### config.mk
export PLATFORM = asap7
export DESIGN_NAME = round_robin_arbiter
export DESIGN_NICKNAME = d
export VERILOG_FILES = /design/src/rtl/round_robin_arbiter.sv
export SDC_FILE = /design/constraint.sdc
export NUM_CORES = 1
export LEC_CHECK = 0
export ABC_CLOCK_PERIOD_IN_PS = 296
export CORE_UTILIZATION = 60
export CORNER = BC
export CTS_CLUSTER_SIZE = 20
export DETAILED_ROUTE_END_ITERATION = 10
export DONT_BUFFER_PORTS = 1
export GPL_TIMING_DRIVEN = 0
export MAX_ROUTING_LAYER = M5
export PLACE_DENSITY = 0.78
export REMOVE_ABC_BUFFERS = 1
export SLEW_MARGIN = 40
export SYNTH_ARGS = -nofsm -noshare
export SYNTH_HDL_FRONTEND = slang
export SYNTH_SLANG_ARGS = --single-unit
### constraint.sdc
# times in ps, capacitances in fF
create_clock -name clock -period 296 [get_ports clock]
set_input_delay 0 -clock clock [delete_from_list [all_inputs] [get_ports clock]]
set_output_delay 0 -clock clock [all_outputs]
set_load 5 [all_outputs]
### src/rtl/round_robin_arbiter.sv
// Round-robin arbiter: registered one-hot grant held until release, with rotating priority.
// Optional forced revocation after MAX_HOLD cycles when ARB_TIMEOUT_EN is defined.
module round_robin_arbiter #(
   parameter int W        = 4,
   parameter int MAX_HOLD = 16
) (
   input  logic                 clock,
   input  logic                 reset_L,
   input  logic [W-1:0]         request_vec,
   input  logic                 release_i,
   output logic [W-1:0]         grant_vec,
   output logic [$clog2(W)-1:0] granted_idx,
   output logic                 grant_valid,
   output logic                 error,
   output logic                 timeout
);

   localparam int IW = $clog2(W);

   typedef enum logic {IDLE, GRANTED} state_t;

   state_t          state_q, state_d;
   logic [IW-1:0]   ptr_q, ptr_d, idx_q, idx_d;
   logic [IW-1:0]   next_ptr, base, win;
   logic [W-1:0]    gvec_q, gvec_d;
   logic            valid_q, valid_d, error_q;
   logic            any_req, end_ten, grant_new, hold_hit;

   // Lowest requester at or above start, otherwise the lowest one overall (wrap).
   function automatic logic [IW-1:0] pick(input logic [W-1:0] req, input logic [IW-1:0] start);
      logic [IW-1:0] hi, lo;
      logic          hit_hi;
      hi     = '0;
      lo     = '0;
      hit_hi = 1'b0;
      for (int k = W - 1; k >= 0; k--) begin
         if (req[k]) begin
            lo = IW'(k);
            if (k >= int'(start)) begin
               hi     = IW'(k);
               hit_hi = 1'b1;
            end
         end
      end
      return hit_hi ? hi : lo;
   endfunction

`ifdef ARB_TIMEOUT_EN
   localparam int HC_W = $clog2(MAX_HOLD + 1);
   logic [HC_W-1:0] hold_q, hold_d;
   logic            timeout_q;

   assign hold_hit = (hold_q == HC_W'(MAX_HOLD - 1));
`else
   assign hold_hit = 1'b0;
`endif

   assign any_req  = |request_vec;
   assign next_ptr = (idx_q == IW'(W - 1)) ? '0 : idx_q + 1'b1;
   assign end_ten  = (state_q == GRANTED) &&
                     (release_i || !request_vec[idx_q] || hold_hit);
   // The pointer advance is visible to the search in the same cycle for zero-bubble handoff.
   assign base     = end_ten ? next_ptr : ptr_q;
   assign win      = pick(request_vec, base);

   always_comb begin
      state_d   = state_q;
      ptr_d     = ptr_q;
      idx_d     = idx_q;
      gvec_d    = gvec_q;
      valid_d   = valid_q;
      grant_new = 1'b0;
      case (state_q)
         IDLE: begin
            if (any_req) begin
               state_d   = GRANTED;
               grant_new = 1'b1;
            end
         end
         GRANTED: begin
            if (end_ten) begin
               ptr_d = next_ptr;
               if (any_req) begin
                  grant_new = 1'b1;
               end else begin
                  state_d = IDLE;
                  idx_d   = '0;
                  gvec_d  = '0;
                  valid_d = 1'b0;
               end
            end
         end
         default: state_d = IDLE;
      endcase
      if (grant_new) begin
         idx_d   = win;
         gvec_d  = W'(1) << win;
         valid_d = 1'b1;
      end
   end

   always_ff @(posedge clock) begin
      if (!reset_L) begin
         state_q <= IDLE;
         ptr_q   <= '0;
         idx_q   <= '0;
         gvec_q  <= '0;
         valid_q <= 1'b0;
         error_q <= 1'b0;
      end else begin
         state_q <= state_d;
         ptr_q   <= ptr_d;
         idx_q   <= idx_d;
         gvec_q  <= gvec_d;
         valid_q <= valid_d;
         error_q <= release_i & ~valid_q;
      end
   end

`ifdef ARB_TIMEOUT_EN
   always_comb begin
      hold_d = hold_q;
      if (grant_new) begin
         hold_d = '0;
      end else if (state_q == GRANTED) begin
         hold_d = hold_q + 1'b1;
      end
   end

   always_ff @(posedge clock) begin
      if (!reset_L) begin
         hold_q    <= '0;
         timeout_q <= 1'b0;
      end else begin
         hold_q    <= hold_d;
         timeout_q <= (state_q == GRANTED) && hold_hit && !release_i && request_vec[idx_q];
      end
   end

   assign timeout = timeout_q;
`else
   assign timeout = 1'b0;
`endif

   assign grant_vec   = gvec_q;
   assign granted_idx = idx_q;
   assign grant_valid = valid_q;
   assign error       = error_q;

endmodule

### asap7_excerpts/config.mk
# Excerpt of asap7/config.mk
# The design's config.mk overrides what is set with ?=.
export DONT_USE_CELLS          = *x1p*_ASAP7* *xp*_ASAP7*
export DONT_USE_CELLS          += SDF* ICG*
export IO_PLACER_H             ?= M4
export IO_PLACER_V             ?= M5
export PLACE_DENSITY ?= 0.60
export MIN_ROUTING_LAYER       ?= M2
export MIN_CLK_ROUTING_LAYER   ?= M4
export MAX_ROUTING_LAYER       ?= M7
### asap7_excerpts/tech.lef
# Excerpt of asap7/lef/asap7_tech_1x_201209.lef
LAYER M1
  TYPE ROUTING ;
  DIRECTION VERTICAL ;
  PITCH 0.036 ;
  WIDTH 0.018 ;
END M1
LAYER M2
  TYPE ROUTING ;
  DIRECTION HORIZONTAL ;
  WIDTH 0.018 ;
  PITCH 0.045 0.036 ;
END M2
LAYER M3
  TYPE ROUTING ;
  DIRECTION VERTICAL ;
  PITCH 0.036 ;
  WIDTH 0.018 ;
END M3
LAYER M4
  TYPE ROUTING ;
  DIRECTION HORIZONTAL ;
  PITCH 0.048 ;
  WIDTH 0.024 ;
END M4
LAYER M5
  TYPE ROUTING ;
  DIRECTION VERTICAL ;
  PITCH 0.048 ;
  WIDTH 0.024 ;
END M5
LAYER M6
  TYPE ROUTING ;
  DIRECTION HORIZONTAL ;
  PITCH 0.064 ;
  WIDTH 0.032 ;
END M6
LAYER M7
  TYPE ROUTING ;
  DIRECTION VERTICAL ;
  PITCH 0.064 ;
  WIDTH 0.032 ;
  TYPE ROUTING ;
  DIRECTION VERTICAL ;
END M7
# Excerpt of asap7/lef/asap7sc7p5t_28_R_1x_220121a.lef
SITE asap7sc7p5t
  CLASS CORE ;
  SIZE 0.054 BY 0.270 ;
END asap7sc7p5t
### asap7_excerpts/setRC.tcl
# Excerpt of asap7/setRC.tcl
# kohm/um and fF/um, for estimates until the routed wires are extracted.
set_layer_rc -layer M2 -resistance 4.62311E-02 -capacitance 1.84542E-01
set_layer_rc -layer M3 -resistance 3.63251E-02 -capacitance 1.53955E-01
set_layer_rc -layer M4 -resistance 2.03083E-02 -capacitance 1.89434E-01
set_layer_rc -layer M5 -resistance 1.93005E-02 -capacitance 1.71593E-01
set_layer_rc -layer M6 -resistance 1.18619E-02 -capacitance 1.76146E-01
set_layer_rc -layer M7 -resistance 1.25311E-02 -capacitance 1.47030E-01
set_wire_rc -signal -resistance 3.23151E-02 -capacitance 1.73323E-01
set_wire_rc -clock -resistance 5.13971E-02 -capacitance 1.44549E-01
### asap7_excerpts/cells.lib
/* Excerpt of the cell library that the flow read, with its values unchanged. Cells: for some kinds
   of gate, the type with the most total area after synthesis of run 1. It also covers part of the
   worst setup path after layout of run 1. Some of that path's arcs have their delay table, in full.
   Further tables are examples, with their first few index points only. Units and nominal
   conditions, the same in each file, are given once. Everything else is left out. */
/* asap7/lib/NLDM/asap7sc7p5t_AO_RVT_FF_nldm_211120.lib.gz */
library (asap7sc7p5t_AO_RVT_FF_nldm_211120) {
  delay_model : table_lookup;
  capacitive_load_unit (1,ff);
  leakage_power_unit : "1pW";
  time_unit : "1ps";
  voltage_unit : "1V";
  nom_temperature : 0;
  nom_voltage : 0.77;
  operating_conditions (PVT_0P77V_0C) {
    process : 1;
    temperature : 0;
    voltage : 0.77;
  }
  lu_table_template (delay_template_7x7_x1) {
    variable_1 : input_net_transition;
    variable_2 : total_output_net_capacitance;
  }
  cell (AO21x1_ASAP7_75t_R) {
    area : 0.08748;
    pin (Y) {
      direction : output;
      function : "(A1 * A2) + (B)";
      max_capacitance : 46.08;
      timing () {
        related_pin : "A2";
        timing_sense : positive_unate;
        timing_type : combinational;
        cell_fall (delay_template_7x7_x1) {
          index_1 ("5, 10, 20, 40, 80, 160, 320");
          index_2 ("0.72, 1.44, 2.88, 5.76, 11.52, 23.04, 46.08");
          values ( \
            "13.5205, 15.6911, 19.4653, 26.3651, 39.7711, 66.3741, 119.53", \
            "14.8948, 17.0571, 20.8193, 27.7271, 41.1169, 67.7302, 120.902", \
            "17.4909, 19.6835, 23.4778, 30.3877, 43.7983, 70.4115, 123.585", \
            "21.1703, 23.4258, 27.2584, 34.3194, 47.8001, 74.4034, 127.569", \
            "26.5069, 28.8672, 32.8303, 39.9146, 53.4545, 80.2446, 133.423", \
            "34.1768, 36.7735, 40.9373, 48.097, 61.5962, 88.3598, 141.811", \
            "45.7735, 48.6897, 53.2838, 60.7222, 74.4077, 100.927, 154.238" \
          );
        }
      }
    }
    pin (A1) {
      direction : input;
      capacitance : 0.620008;
    }
    pin (A2) {
      direction : input;
      capacitance : 0.634173;
    }
    pin (B) {
      direction : input;
      capacitance : 0.634463;
    }
  }
}
/* asap7/lib/NLDM/asap7sc7p5t_OA_RVT_FF_nldm_211120.lib.gz */
library (asap7sc7p5t_OA_RVT_FF_nldm_211120) {
  cell (OA21x2_ASAP7_75t_R) {
    area : 0.10206;
    leakage_power () {
      value : 118.393;
    }
    pin (Y) {
      direction : output;
      function : "(A1 * B) + (A2 * B)";
      max_capacitance : 92.16;
    }
    pin (A1) {
      direction : input;
      capacitance : 0.618357;
    }
    pin (A2) {
      direction : input;
      capacitance : 0.64849;
    }
    pin (B) {
      direction : input;
      capacitance : 0.636321;
    }
  }
}
/* asap7/lib/NLDM/asap7sc7p5t_SIMPLE_RVT_FF_nldm_211120.lib.gz */
library (asap7sc7p5t_SIMPLE_RVT_FF_nldm_250407) {
  power_lut_template (power_template_7x7) {
    variable_1 : input_transition_time;
    variable_2 : total_output_net_capacitance;
  }
  cell (AND2x2_ASAP7_75t_R) {
    area : 0.08748;
    cell_leakage_power : 91.3895;
    leakage_power () {
      value : 91.3895;
    }
    pin (Y) {
      direction : output;
      function : "(A * B)";
      max_capacitance : 92.16;
      internal_power () {
        related_pin : "B";
        rise_power (power_template_7x7) {
          index_1 ("5, 10");
          index_2 ("1.44, 2.88");
          values ( \
            "0.577474, 0.596758", \
            "0.568742, 0.585598" \
          );
        }
      }
    }
    pin (A) {
      direction : input;
      capacitance : 0.565527;
    }
    pin (B) {
      direction : input;
      capacitance : 0.577011;
    }
  }
}
/* asap7/lib/NLDM/asap7sc7p5t_SEQ_RVT_FF_nldm_220123.lib */
library (asap7sc7p5t_SEQ_RVT_FF_nldm_220123) {
  lu_table_template (delay_template_7x7) {
    variable_1 : input_net_transition;
    variable_2 : total_output_net_capacitance;
  }
  power_lut_template (passive_power_template_7x1) {
    variable_1 : input_transition_time;
  }
  cell (DFFHQNx1_ASAP7_75t_R) {
    area : 0.2916;
    leakage_power () {
      value : 150.698;
    }
    pin (QN) {
      direction : output;
      function : "IQN";
      max_capacitance : 46.08;
      timing () {
        related_pin : "CLK";
        timing_sense : non_unate;
        timing_type : rising_edge;
        cell_fall (delay_template_7x7) {
          index_1 ("5, 10, 20, 40, 80, 160, 320");
          index_2 ("0.72, 1.44, 2.88, 5.76, 11.52, 23.04, 46.08");
          values ( \
            "32.221, 35.789, 41.5655, 50.4255, 65.2031, 92.4605, 145.878", \
            "33.746, 37.3171, 43.095, 51.954, 66.7169, 93.9906, 147.409", \
            "36.461, 40.0331, 45.8049, 54.6668, 69.46, 96.7046, 150.123", \
            "40.3932, 43.9543, 49.7248, 58.5865, 73.3693, 100.627, 154.045", \
            "45.564, 49.1282, 54.8955, 63.7651, 78.5317, 105.809, 159.231", \
            "52.3004, 55.8437, 61.6145, 70.4879, 85.2735, 112.537, 165.966", \
            "60.604, 64.1543, 69.9242, 78.7897, 93.5819, 120.861, 174.31" \
          );
        }
      }
    }
    pin (CLK) {
      direction : input;
      capacitance : 0.52201;
      internal_power () {
        when : "(!D * !QN)";
        fall_power (passive_power_template_7x1) {
          index_1 ("5, 10, 20");
          values ( \
            "0.729938, 0.724046, 0.718802" \
          );
        }
      }
    }
    pin (D) {
      direction : input;
      capacitance : 0.62135;
    }
    ff (IQN,IQNN) {
      clocked_on : "CLK";
      next_state : "!D";
    }
  }
}
The excerpt's cells in the synthesized netlist of run 1
{"cell": "DFFHQNx1", "count": 11, "area_um2": 3.208}
{"cell": "AND2x2", "count": 12, "area_um2": 1.050}
{"cell": "OA21x2", "count": 7, "area_um2": 0.714}
{"cell": "AO21x1", "count": 2, "area_um2": 0.175}
{"cell": "other types (25)", "count": 59, "area_um2": 5.526}
{"cell": "total", "count": 91, "area_um2": 10.673}

Slew, load and delay along the final worst setup path of run 1
Extracted parasitics: loads include the wires, and delays are computed at the effective capacitance, not at the whole load.
{"block": "layout_launch", "path_type": "register to register", "launch_clock_arrival_ps": 30.2}
{"cell": "DFFHQNx1", "arc": "CLK -> QN", "edges": "rise -> fall", "input_wire_delay_ps": 0.0, "input_slew_ps": 16.3, "output_load_fF": 3.93, "cell_delay_ps": 47.9, "t_out_ps": 78.1}
{"cell": "INVx2", "arc": "A -> Y", "edges": "fall -> rise", "input_wire_delay_ps": 0.3, "input_slew_ps": 31.0, "output_load_fF": 8.43, "cell_delay_ps": 22.3, "t_out_ps": 100.7}
{"cell": "AO21x2", "arc": "A2 -> Y", "edges": "rise -> rise", "input_wire_delay_ps": 0.5, "input_slew_ps": 32.4, "output_load_fF": 3.92, "cell_delay_ps": 25.4, "t_out_ps": 126.6}
{"cell": "AOI221x1", "arc": "A1 -> Y", "edges": "rise -> fall", "input_wire_delay_ps": 0.7, "input_slew_ps": 16.9, "output_load_fF": 4.20, "cell_delay_ps": 30.2, "t_out_ps": 157.5}
{"cell": "AO21x1", "arc": "A2 -> Y", "edges": "fall -> fall", "input_wire_delay_ps": 0.7, "input_slew_ps": 49.4, "output_load_fF": 1.40, "cell_delay_ps": 24.5, "t_out_ps": 182.7}
{"cell": "AO32x1", "arc": "B1 -> Y", "edges": "fall -> fall", "input_wire_delay_ps": 0.1, "input_slew_ps": 11.3, "output_load_fF": 2.20, "cell_delay_ps": 26.6, "t_out_ps": 209.4}
{"cell": "OA211x2", "arc": "A1 -> Y", "edges": "fall -> fall", "input_wire_delay_ps": 0.2, "input_slew_ps": 16.1, "output_load_fF": 1.34, "cell_delay_ps": 24.5, "t_out_ps": 234.1}
{"cell": "AO32x1", "arc": "B1 -> Y", "edges": "fall -> fall", "input_wire_delay_ps": 0.2, "input_slew_ps": 10.9, "output_load_fF": 0.70, "cell_delay_ps": 21.9, "t_out_ps": 256.1}
{"block": "layout_path_end", "t_arrival_ps": 256.2, "t_required_ps": 324.0, "setup_slack_ps": 67.9}

==> results of run 1 <==
-- path summary, 6_finish.rpt --
check	start	to	slack [ps]
hold reg to reg	grant_valid$_SDFFE_PN0P_	error$_SDFF_PN0_	49
setup reg to reg	granted_idx[1]$_SDFFE_PN0P_	grant_vec[0]$_SDFFE_PN0P_	68
setup / recovery	granted_idx[1]$_SDFFE_PN0P_	grant_vec[0]$_SDFFE_PN0P_	68
hold / removal	request_vec[3]	state_q$_SDFF_PN0_	2
-- per-layer routing --
layer  up-vias  part of all wire [%]  global-route usage [%]
M7           -                     0                       -
M6           0                     0                       -
M2         453                    34                    13.5
M1         337                     -                       -
M4          16                   8.3                    3.24
M3          32                    49                    14.2
M5           0                   7.3                    4.04
-- through the flow --
step / worst slack (ps) / hold slack [ps] / utilization (%)
floorplan: 78.5 / -0.538 / -
global placement: 67.8 / 0.499 / 66.8
detailed placement: 64.7 / 0.378 / 66.8
CTS: 69.2 / 0.330 / 72.0
global route: 63.3 / 1.29 / 72.5
finish: 67.9 / 1.86 / 72.5
-- kinds of logic after synthesis --
group | Yosys count | share of synthesized area, %
and+or+nand+nor | 31 | 26.4
AOI/OAI and AO/OA | 29 | 32.2
buffers and inverters | 18 | 9.43
DFF | 11 | 30.1
xor gates and xnor gates | 1 | 1.50
other | 1 | 0.410
-- state kept, by name, indices dropped and copies added, names as in the netlist --
signal,flops
error,1
grant_valid,1
grant_vec,4
granted_idx,2
ptr_q,2
state_q,1
-- layout make-up --
cell class                 count  area [sq um]  area share [%]
sequential                    11          3.21            26.3
clock buffer                   4         0.292            2.39
inverter                      15         0.714            5.85
multi-input combinational     61          6.42            52.6
tie                            1        0.0437           0.358
timing repair buffer           9         0.656            5.38
tap                           30         0.875            7.17
-- worst max-delay path: stages (launching register included) --
cell and delay [ps]:
DFFHQNx1 48, INVx2 22, AO21x2 25, AOI221x1 30
AO21x1 25, AO32x1 27, OA211x2 24, AO32x1 22
-- report_power, final --
part | internal [mW] | switching [mW]
Sequential | 0.0666 | 0.00615
Clock | 0.0179 | 0.0193
Combinational | 0.0339 | 0.0429
Total | 0.118 | 0.0684
-- cell usage after synthesis --
master,count
AND2x2,12
AND3x1,7
AO21x1,2
AO21x2,2
AO221x1,1
AO221x2,1
AO32x1,6
AOI21x1,1
AOI221x1,1
AOI22x1,1
BUFx2,2
BUFx6f,1
DFFHQNx1,11
INVx1,13
INVx2,1
INVx4,1
NAND2x1,5
NAND3x1,1
NOR2x1,2
OA211x2,2
OA21x2,7
OA222x2,1
OAI21x1,4
OR2x2,1
OR3x1,1
OR3x2,1
OR4x1,1
TIELOx1,1
XNOR2x2,1
==> results.sh, run 1 <==
export IMPL_slew_headroom_pct=81.6
export IMPL_reg2reg_depth=7
export IMPL_power_density_mw_per_mm2=15300
export IMPL_dp_cells=118
export IMPL_rsz0062_at_grt="no"
export IMPL_total_power_mw=0.187
export IMPL_clk_insertion_delay_late_ps=30
export IMPL_postCtsResizedCells=0
export IMPL_fin_cells=131
export IMPL_worst_setup_path_end_kind="flop"
export IMPL_die_x_microns=6.22
export IMPL_tns_ps=0
export IMPL_avgSynthCellArea_sq_um=0.117
export IMPL_grt_first_pass_wirelength_microns=327
export IMPL_worst_pin_slew_ps=58.9
export IMPL_cts_root_buf="BUFx2"
export IMPL_yosys_warnings=1
export IMPL_synth_top_area_cell="DFFHQNx1"
export IMPL_period_needed_ps=228
export IMPL_start_util_pct=63.4
export IMPL_vias=838
export IMPL_m3_length_microns=95
export IMPL_n_fill_cell=105
export IMPL_fin_area_sq_um=12.2
export IMPL_grt_usage_pct=9.27
export IMPL_ant_nets=0
export IMPL_dr_pass1_iters=2
export IMPL_die_h_microns=6.22
export IMPL_yosysUniqueCellTypes=29
export IMPL_cp_max_fo=5
export IMPL_io_pins=16
export IMPL_wl_m2_microns=65
export IMPL_syn_inst=91
export IMPL_n_antenna_cell=0
export IMPL_area_delta_synth_final_pct=14.3
export IMPL_coreArea_sq_um=16.8
export IMPL_leakage_nw=7.19
export IMPL_finalMaxSlewViolations=0
export IMPL_path_class="flop to flop"
export IMPL_cts_sinks=11
export IMPL_ir_drop_mv=3.28
export IMPL_hold_violations=0
export IMPL_layout_drive_gt1_share_pct=42.6
export IMPL_grt_ovfl_total=0
export IMPL_cts_hold_buf=8
export IMPL_cts_tree="done"
export IMPL_crit_path_start_kind="flop"
export IMPL_worstPathArrival_ps=256
export IMPL_die_area_sq_um=38.7
export IMPL_port_buffers=0
export IMPL_final_nets=109
export IMPL_first_global_vias=818
export IMPL_viasPerCell=6.40
export IMPL_drc_errors=0
export IMPL_synth_top_cells_by_area="DFFHQNx1, AND2x2, OA21x2"
export IMPL_yosysTopAreaCellShare_pct=30.1
export IMPL_min_period_over_period_pct=77.1
export IMPL_drt_wirelength_per_cell_microns=1.47
export IMPL_numCtsBuffers=3
export IMPL_clk_pin_slew_ps=16
export IMPL_hpwl_microns=149
export IMPL_skew_ps=2.11
export IMPL_holdPathStages=2
export IMPL_cp_required_ps=324
export IMPL_yosysSeqAreaShare_pct=30.1
export IMPL_final_cell_mix="INVx1, BUFx2, AND2x2"
export IMPL_wl_m4_microns=16
export IMPL_max_freq_mhz=4380
export IMPL_htreeDepth=1
export IMPL_synth_cell_area_sq_um=10.7
export IMPL_cts_setup_buffers=0
export IMPL_clockBufferDepth=2
export IMPL_grt_max_degree=12
export IMPL_postPlaceCellArea_sq_um=11.3
export IMPL_wirelength_microns=192
export IMPL_drv_cap=0
export IMPL_min_path_type="primary input to flop"
export IMPL_rows=15
export IMPL_status="completed"
export IMPL_setup_violations=0
export IMPL_routabilityCongestion=0.541
export IMPL_drt_iter0_drc=14
export IMPL_ys_ff_latch=11
Power figures use the tool's default switching activity.
==> inputs of run 2 (changes only) <==
--- a/config.mk
+++ b/config.mk
@@ -5,15 +5,15 @@
 export SDC_FILE = /design/constraint.sdc
 export NUM_CORES = 1
 export LEC_CHECK = 0
-export ABC_CLOCK_PERIOD_IN_PS = 296
-export CORE_UTILIZATION = 60
+export ABC_CLOCK_PERIOD_IN_PS = 199
+export CORE_UTILIZATION = 54
 export CORNER = BC
 export CTS_CLUSTER_SIZE = 20
 export DETAILED_ROUTE_END_ITERATION = 10
 export DONT_BUFFER_PORTS = 1
 export GPL_TIMING_DRIVEN = 0
 export MAX_ROUTING_LAYER = M5
-export PLACE_DENSITY = 0.78
+export PLACE_DENSITY = 0.74
 export REMOVE_ABC_BUFFERS = 1
 export SLEW_MARGIN = 40
 export SYNTH_ARGS = -nofsm -noshare
==> constraint.sdc (replaced) <==
# times in ps, capacitances in fF
create_clock -name clock -period 199 [get_ports clock]
set_input_delay 0 -clock clock [delete_from_list [all_inputs] [get_ports clock]]
set_output_delay 0 -clock clock [all_outputs]
set_load 5 [all_outputs]
==> results.sh, run 2 (synthesis results as in run 1) <==
export IMPL_final_cell_mix="INVx1, AND2x2, BUFx2, DFFHQNx1"
export IMPL_drt_wirelength_per_cell_microns=1.51
export IMPL_violations="negative setup slack"
export IMPL_drv_cap=0
export IMPL_min_period_over_period_pct=110
export IMPL_n_fill_cell=117
export IMPL_grt_first_pass_wirelength_microns=365
export IMPL_total_power_mw=0.318
export IMPL_cts_tree="done"
export IMPL_max_freq_mhz=4550
export IMPL_final_nets=114
export IMPL_drt_iter0_drc=17
export IMPL_n_antenna_cell=0
export IMPL_finalMaxSlewViolations=0
export IMPL_path_common_cell="AO32x1"
export IMPL_hp_start="request_vec[3]"
export IMPL_setup_ws_ps=-20.6
export IMPL_period_needed_ps=220
export IMPL_grt_usage_pct=8.92
export IMPL_reg2reg_depth=7
export IMPL_path_cells="INVx2 > AO21x2 > AO221x2 > AO21x1 > AO32x1 > OA211x2 > AO32x1"
export IMPL_grt_max_degree=12
export IMPL_holdPathStages=2
export IMPL_io_pins=16
export IMPL_crit_path_top_delay_cell="DFFHQNx1"
export IMPL_cts_root_buf="BUFx2"
export IMPL_port_buffers=0
export IMPL_min_path_type="primary input to flop"
export IMPL_viasPerCell=6.27
export IMPL_start_util_pct=56.5
export IMPL_dp_cells=120
export IMPL_largest_register_ff_count=4
export IMPL_drc_errors=0
export IMPL_cp_max_fo=5
export IMPL_rsz0062_at_grt="yes"
export IMPL_r2r_end="grant_vec[2]$_SDFFE_PN0P_"
export IMPL_die_area_sq_um=41.5
export IMPL_holdPathEnd="state_q$_SDFF_PN0_"
export IMPL_cts_sinks=11
export IMPL_slew_headroom_pct=84.7
export IMPL_r2r_start="granted_idx[1]$_SDFFE_PN0P_"
export IMPL_skew_ps=2.05
export IMPL_numCtsBuffers=3
export IMPL_status="complete, but fails checks"
export IMPL_htreeDepth=1
export IMPL_coreArea_sq_um=18.9
export IMPL_routabilityCongestion=0.546
export IMPL_die_h_microns=6.45
export IMPL_fin_util_pct=68.3
export IMPL_first_global_vias=864
export IMPL_die_x_microns=6.45
export IMPL_leakage_nw=7.91
export IMPL_grt_ovfl_total=0
export IMPL_power_density_mw_per_mm2=24700
export IMPL_r2r_slack_ps=-21
export IMPL_mostFrequentLayoutCell="INVx1"
export IMPL_dr_pass1_iters=4
export IMPL_worstPathArrival_ps=250
export IMPL_layout_drive_gt1_share_pct=46.2
export IMPL_setup_violations=6
export IMPL_hpwl_microns=154
export IMPL_area_delta_synth_final_pct=20.9
export IMPL_fin_cells=138
export IMPL_clk_insertion_delay_late_ps=30
export IMPL_whs_ps=1.92
export IMPL_worst_setup_path_end_kind="flop"
export IMPL_path_class="flop to flop"
export IMPL_wirelength_microns=209
export IMPL_clk_pin_slew_ps=17
export IMPL_cp_required_ps=230
export IMPL_hold_violations=0
export IMPL_slowest_delay_ps=48
export IMPL_crit_path_start_kind="flop"
export IMPL_vias=865
export IMPL_ant_nets=0
export IMPL_clockBufferDepth=2
export IMPL_ir_drop_mv=5.70
export IMPL_worst_pin_slew_ps=49.0
export IMPL_rows=16
-- run 2: stage by stage --
| step | setup slack (ps) | instance area (sq um) | setup TNS [ps] |
|---|---|---|---|
| final | -20.6 | 12.9 | -101 |
| after global routing | -28.7 | 12.9 | -151 |
| after CTS | -20.4 | 12.8 | -96.4 |
| after detailed placement | -33.6 | 11.3 | -166 |
| after global placement | -30.5 | 11.3 | -152 |
| after floorplan | -18.5 | 10.4 | -80.7 |
-- run 2: worst max-delay path by stage --
stage,cells after the start,startpoint,to
finish,7,granted_idx[1]$_SDFFE_PN0P_,grant_vec[2]$_SDFFE_PN0P_
global placement,7,granted_idx[0]$_SDFFE_PN0P_,grant_vec[0]$_SDFFE_PN0P_
CTS,7,granted_idx[1]$_SDFFE_PN0P_,grant_vec[2]$_SDFFE_PN0P_
global route,8,granted_idx[1]$_SDFFE_PN0P_,grant_vec[2]$_SDFFE_PN0P_
detailed placement,7,granted_idx[0]$_SDFFE_PN0P_,grant_vec[2]$_SDFFE_PN0P_
floorplan,7,granted_idx[0]$_SDFFE_PN0P_,grant_vec[0]$_SDFFE_PN0P_
-- run 2: layer usage --
metal | wire [microns] | global-route usage [%]
M5 | 12 | 2.69
M3 | 108 | 14.8
M6 | 0 | -
M2 | 72 | 12.9
M7 | 0 | -
M4 | 16 | 2.83
-- run 2: layout make-up --
class	count	area (sq um)	share of cell area [%]
timing repair buffer	14	1.12	8.70
multi-input combinational	61	6.42	49.7
tie	1	0.0437	0.339
inverter	15	0.714	5.54
sequential	11	3.22	25.0
tap	32	0.933	7.23
clock buffer	4	0.452	3.50
-- run 2: power by group --
part | switching [mW] | total [mW] | internal, mW
Sequential | 0.00842 | 0.108 | 0.0994
Clock | 0.0300 | 0.0839 | 0.0539
Combinational | 0.0674 | 0.126 | 0.0590
-- run 2: worst max-delay path: cells and delay by family (launching register included) --
| family | cells | cell delay [ps] |
|---|---|---|
| AOI/OAI and AO/OA | 6 | 151 |
| buffers and inverters | 1 | 19 |
| DFF | 1 | 48 |
-- run 2: what timing repair did --
action | 4_1_cts | 5_1_grt
hold buffers | 7 | 0
setup endpoints to repair | 6 | 6
gates resized for setup | 1 | 0
pin swaps | 10 | 9
hold endpoints to repair | 11 | 0
setup buffers | 6 | 1
==> inputs of run 3 (changes only) <==
--- a/config.mk
+++ b/config.mk
@@ -12,9 +12,9 @@
 export DETAILED_ROUTE_END_ITERATION = 10
 export DONT_BUFFER_PORTS = 1
 export GPL_TIMING_DRIVEN = 0
-export MAX_ROUTING_LAYER = M5
-export PLACE_DENSITY = 0.74
+export PLACE_DENSITY = 0.79
 export REMOVE_ABC_BUFFERS = 1
+export SETUP_SLACK_MARGIN = 2.0
 export SLEW_MARGIN = 40
 export SYNTH_ARGS = -nofsm -noshare
 export SYNTH_HDL_FRONTEND = slang
==> results.sh, run 3 (synthesis results as in run 1) <==
export IMPL_status="complete, but fails checks"
export IMPL_violations="negative setup slack"
export IMPL_die_h_microns=6.45
export IMPL_wirelength_microns=202
export IMPL_vias=845
export IMPL_grt_first_pass_wirelength_microns=347
export IMPL_r2r_start="granted_idx[1]$_SDFFE_PN0P_"
export IMPL_cts_sinks=11
export IMPL_p_sw_share_pct=33.4
export IMPL_fin_area_sq_um=12.9
export IMPL_holdPathStages=3
export IMPL_ir_drop_mv=6.34
export IMPL_layout_drive_gt1_share_pct=47.2
export IMPL_fin_util_pct=68.2
export IMPL_drt_wirelength_per_cell_microns=1.46
export IMPL_setup_violations=6
export IMPL_power_frac_comb_pct=38.9
export IMPL_min_path_type="primary input to flop"
export IMPL_hold_violations=0
export IMPL_dr_pass1_iters=4
export IMPL_grt_ovfl_total=0
export IMPL_clockBufferDepth=2
export IMPL_p_clk_share_pct=26.8
export IMPL_cp_required_ps=230
export IMPL_period_needed_ps=219
export IMPL_setup_ws_ps=-20.2
export IMPL_clk_insertion_delay_late_ps=30
export IMPL_rows=16
export IMPL_routabilityCongestion=0.490
export IMPL_slew_headroom_pct=85.5
export IMPL_m3_length_microns=98
export IMPL_cp_max_fo=5
export IMPL_finalMaxSlewViolations=0
export IMPL_reg2reg_depth=7
export IMPL_postPlaceCellArea_sq_um=11.3
export IMPL_die_x_microns=6.45
export IMPL_hp_start="request_vec[0]"
export IMPL_multi_input_area_sq_um=6.42
export IMPL_wl_m2_microns=77
export IMPL_coreArea_sq_um=18.9
export IMPL_fin_cells=138
export IMPL_regArea_sq_um=3.24
export IMPL_grt_usage_pct=6.69
export IMPL_numCtsBuffers=3
export IMPL_io_pins=16
export IMPL_drc_errors=0
export IMPL_drt_iter0_drc=22
export IMPL_mostFrequentLayoutCell="INVx1"
export IMPL_dp_cells=120
export IMPL_path_class="flop to flop"
export IMPL_rsz0062_at_grt="yes"
export IMPL_area_delta_synth_final_pct=20.8
export IMPL_die_area_sq_um=41.5
export IMPL_clk_pin_slew_ps=16
export IMPL_p_switching_mw=0.105
export IMPL_min_period_over_period_pct=110
export IMPL_worstPathArrival_ps=250
export IMPL_holdPathEnd="granted_idx[0]$_SDFFE_PN0P_"
export IMPL_power_density_mw_per_mm2=24500
export IMPL_cts_tree="done"
export IMPL_viasPerCell=6.12
export IMPL_hpwl_microns=152
export IMPL_leakage_nw=7.87
export IMPL_max_freq_mhz=4560
export IMPL_htreeDepth=1
export IMPL_skew_ps=1.58
export IMPL_ant_nets=0
export IMPL_drv_cap=0
export IMPL_first_global_vias=805
export IMPL_start_util_pct=56.5
export IMPL_n_fill_cell=97
export IMPL_crit_path_start_kind="flop"
export IMPL_p_seq_share_pct=34.3
export IMPL_r2r_slack_ps=-20
export IMPL_worst_setup_path_end_kind="flop"
export IMPL_r2r_end="grant_vec[0]$_SDFFE_PN0P_"
export IMPL_n_antenna_cell=0
export IMPL_grt_max_degree=12
export IMPL_crit_path_start="granted_idx[1]$_SDFFE_PN0P_"
export IMPL_wl_m4_microns=15
export IMPL_worst_pin_slew_ps=46.5
export IMPL_cts_root_buf="BUFx2"
export IMPL_port_buffers=0
export IMPL_final_nets=114
export IMPL_p_int_mw=0.210
export IMPL_largest_register_ff_count=4
export IMPL_final_cell_mix="INVx1, AND2x2, BUFx2"
[run 3: changes by cell type in the layout (fill, tap and decap cells not counted)]
cell	change
DFFHQNx1	-1
DFFHQNx2	+1
BUFx3	-2
BUFx2	+2
[run 3: area by class of cell]
type                    instances  share of cell area [%]
inverters                      15                    5.54
clock buffers                   4                    3.51
tie cells                       1                   0.339
multi-input cells              61                    49.8
flip-flops and latches         11                    25.1
well taps                      32                    7.24
repair buffers                 14                    8.48
[run 3: metrics by stage]
| step | total power, mW | hold WS, ps | setup WS, ps | setup TNS, ps |
|---|---|---|---|---|
| after floorplan | 0.211 | -0.538 | -18.5 | -80.7 |
| after global placement | 0.218 | 0.624 | -28.0 | -138 |
| after detailed placement | 0.219 | 0.941 | -31.1 | -151 |
| after CTS | 0.314 | 0.136 | -19.1 | -85.9 |
| after global routing | 0.325 | 1.11 | -26.9 | -136 |
| final | 0.315 | 1.01 | -20.2 | -92.8 |
[run 3: power groups by stage]
stage                     sequential [mW]  combinational, mW  clock (mW)
after detailed placement            0.111              0.108           0
after CTS                           0.108              0.120      0.0854
final                               0.108              0.123      0.0844
after floorplan                     0.110              0.101           0
after global routing                0.109              0.128      0.0884
after global placement              0.111              0.107           0
[run 3: metal layers]
metal  vias to the layer above  part of all wire, %  track usage, %
M7                           -                    0               0
M6                           0                    0               0
M5                           0                  5.9            3.93
M4                          12                  7.4            2.42
M3                          41                   49            13.4
M2                         445                   38            13.0
M1                         347                    -               -
[run 3: worst max path at each step]
stage | slack (ps) | depth (start not counted) | to
6_report | -20 | 7 | grant_vec[0]$_SDFFE_PN0P_
5_1_grt | -27 | 7 | grant_vec[2]$_SDFFE_PN0P_
4_1_cts | -19 | 7 | grant_vec[0]$_SDFFE_PN0P_
3_5_place_dp | -31 | 7 | grant_vec[0]$_SDFFE_PN0P_
3_3_place_gp | -28 | 7 | grant_vec[0]$_SDFFE_PN0P_
2_1_floorplan | -18 | 7 | grant_vec[0]$_SDFFE_PN0P_
[run 3: what timing repair did]
| action | in CTS | in global routing |
|---|---|---|
| hold buffers | 8 | 1 |
| pin swaps | 9 | 3 |
| endpoints found under the setup margin | 6 | 6 |
| gates resized for setup | 2 | 0 |
| setup buffers | 4 | 1 |
| hold endpoints to repair | 11 | 1 |
[run 3: worst max-delay path, cell delays in order (launching register included)]
cell and delay [ps]:
DFFHQNx1 48, INVx2 20, AO21x2 27, AO221x2 30, AO21x1 20, AO32x1 26
OA211x2 24, AO32x1 22
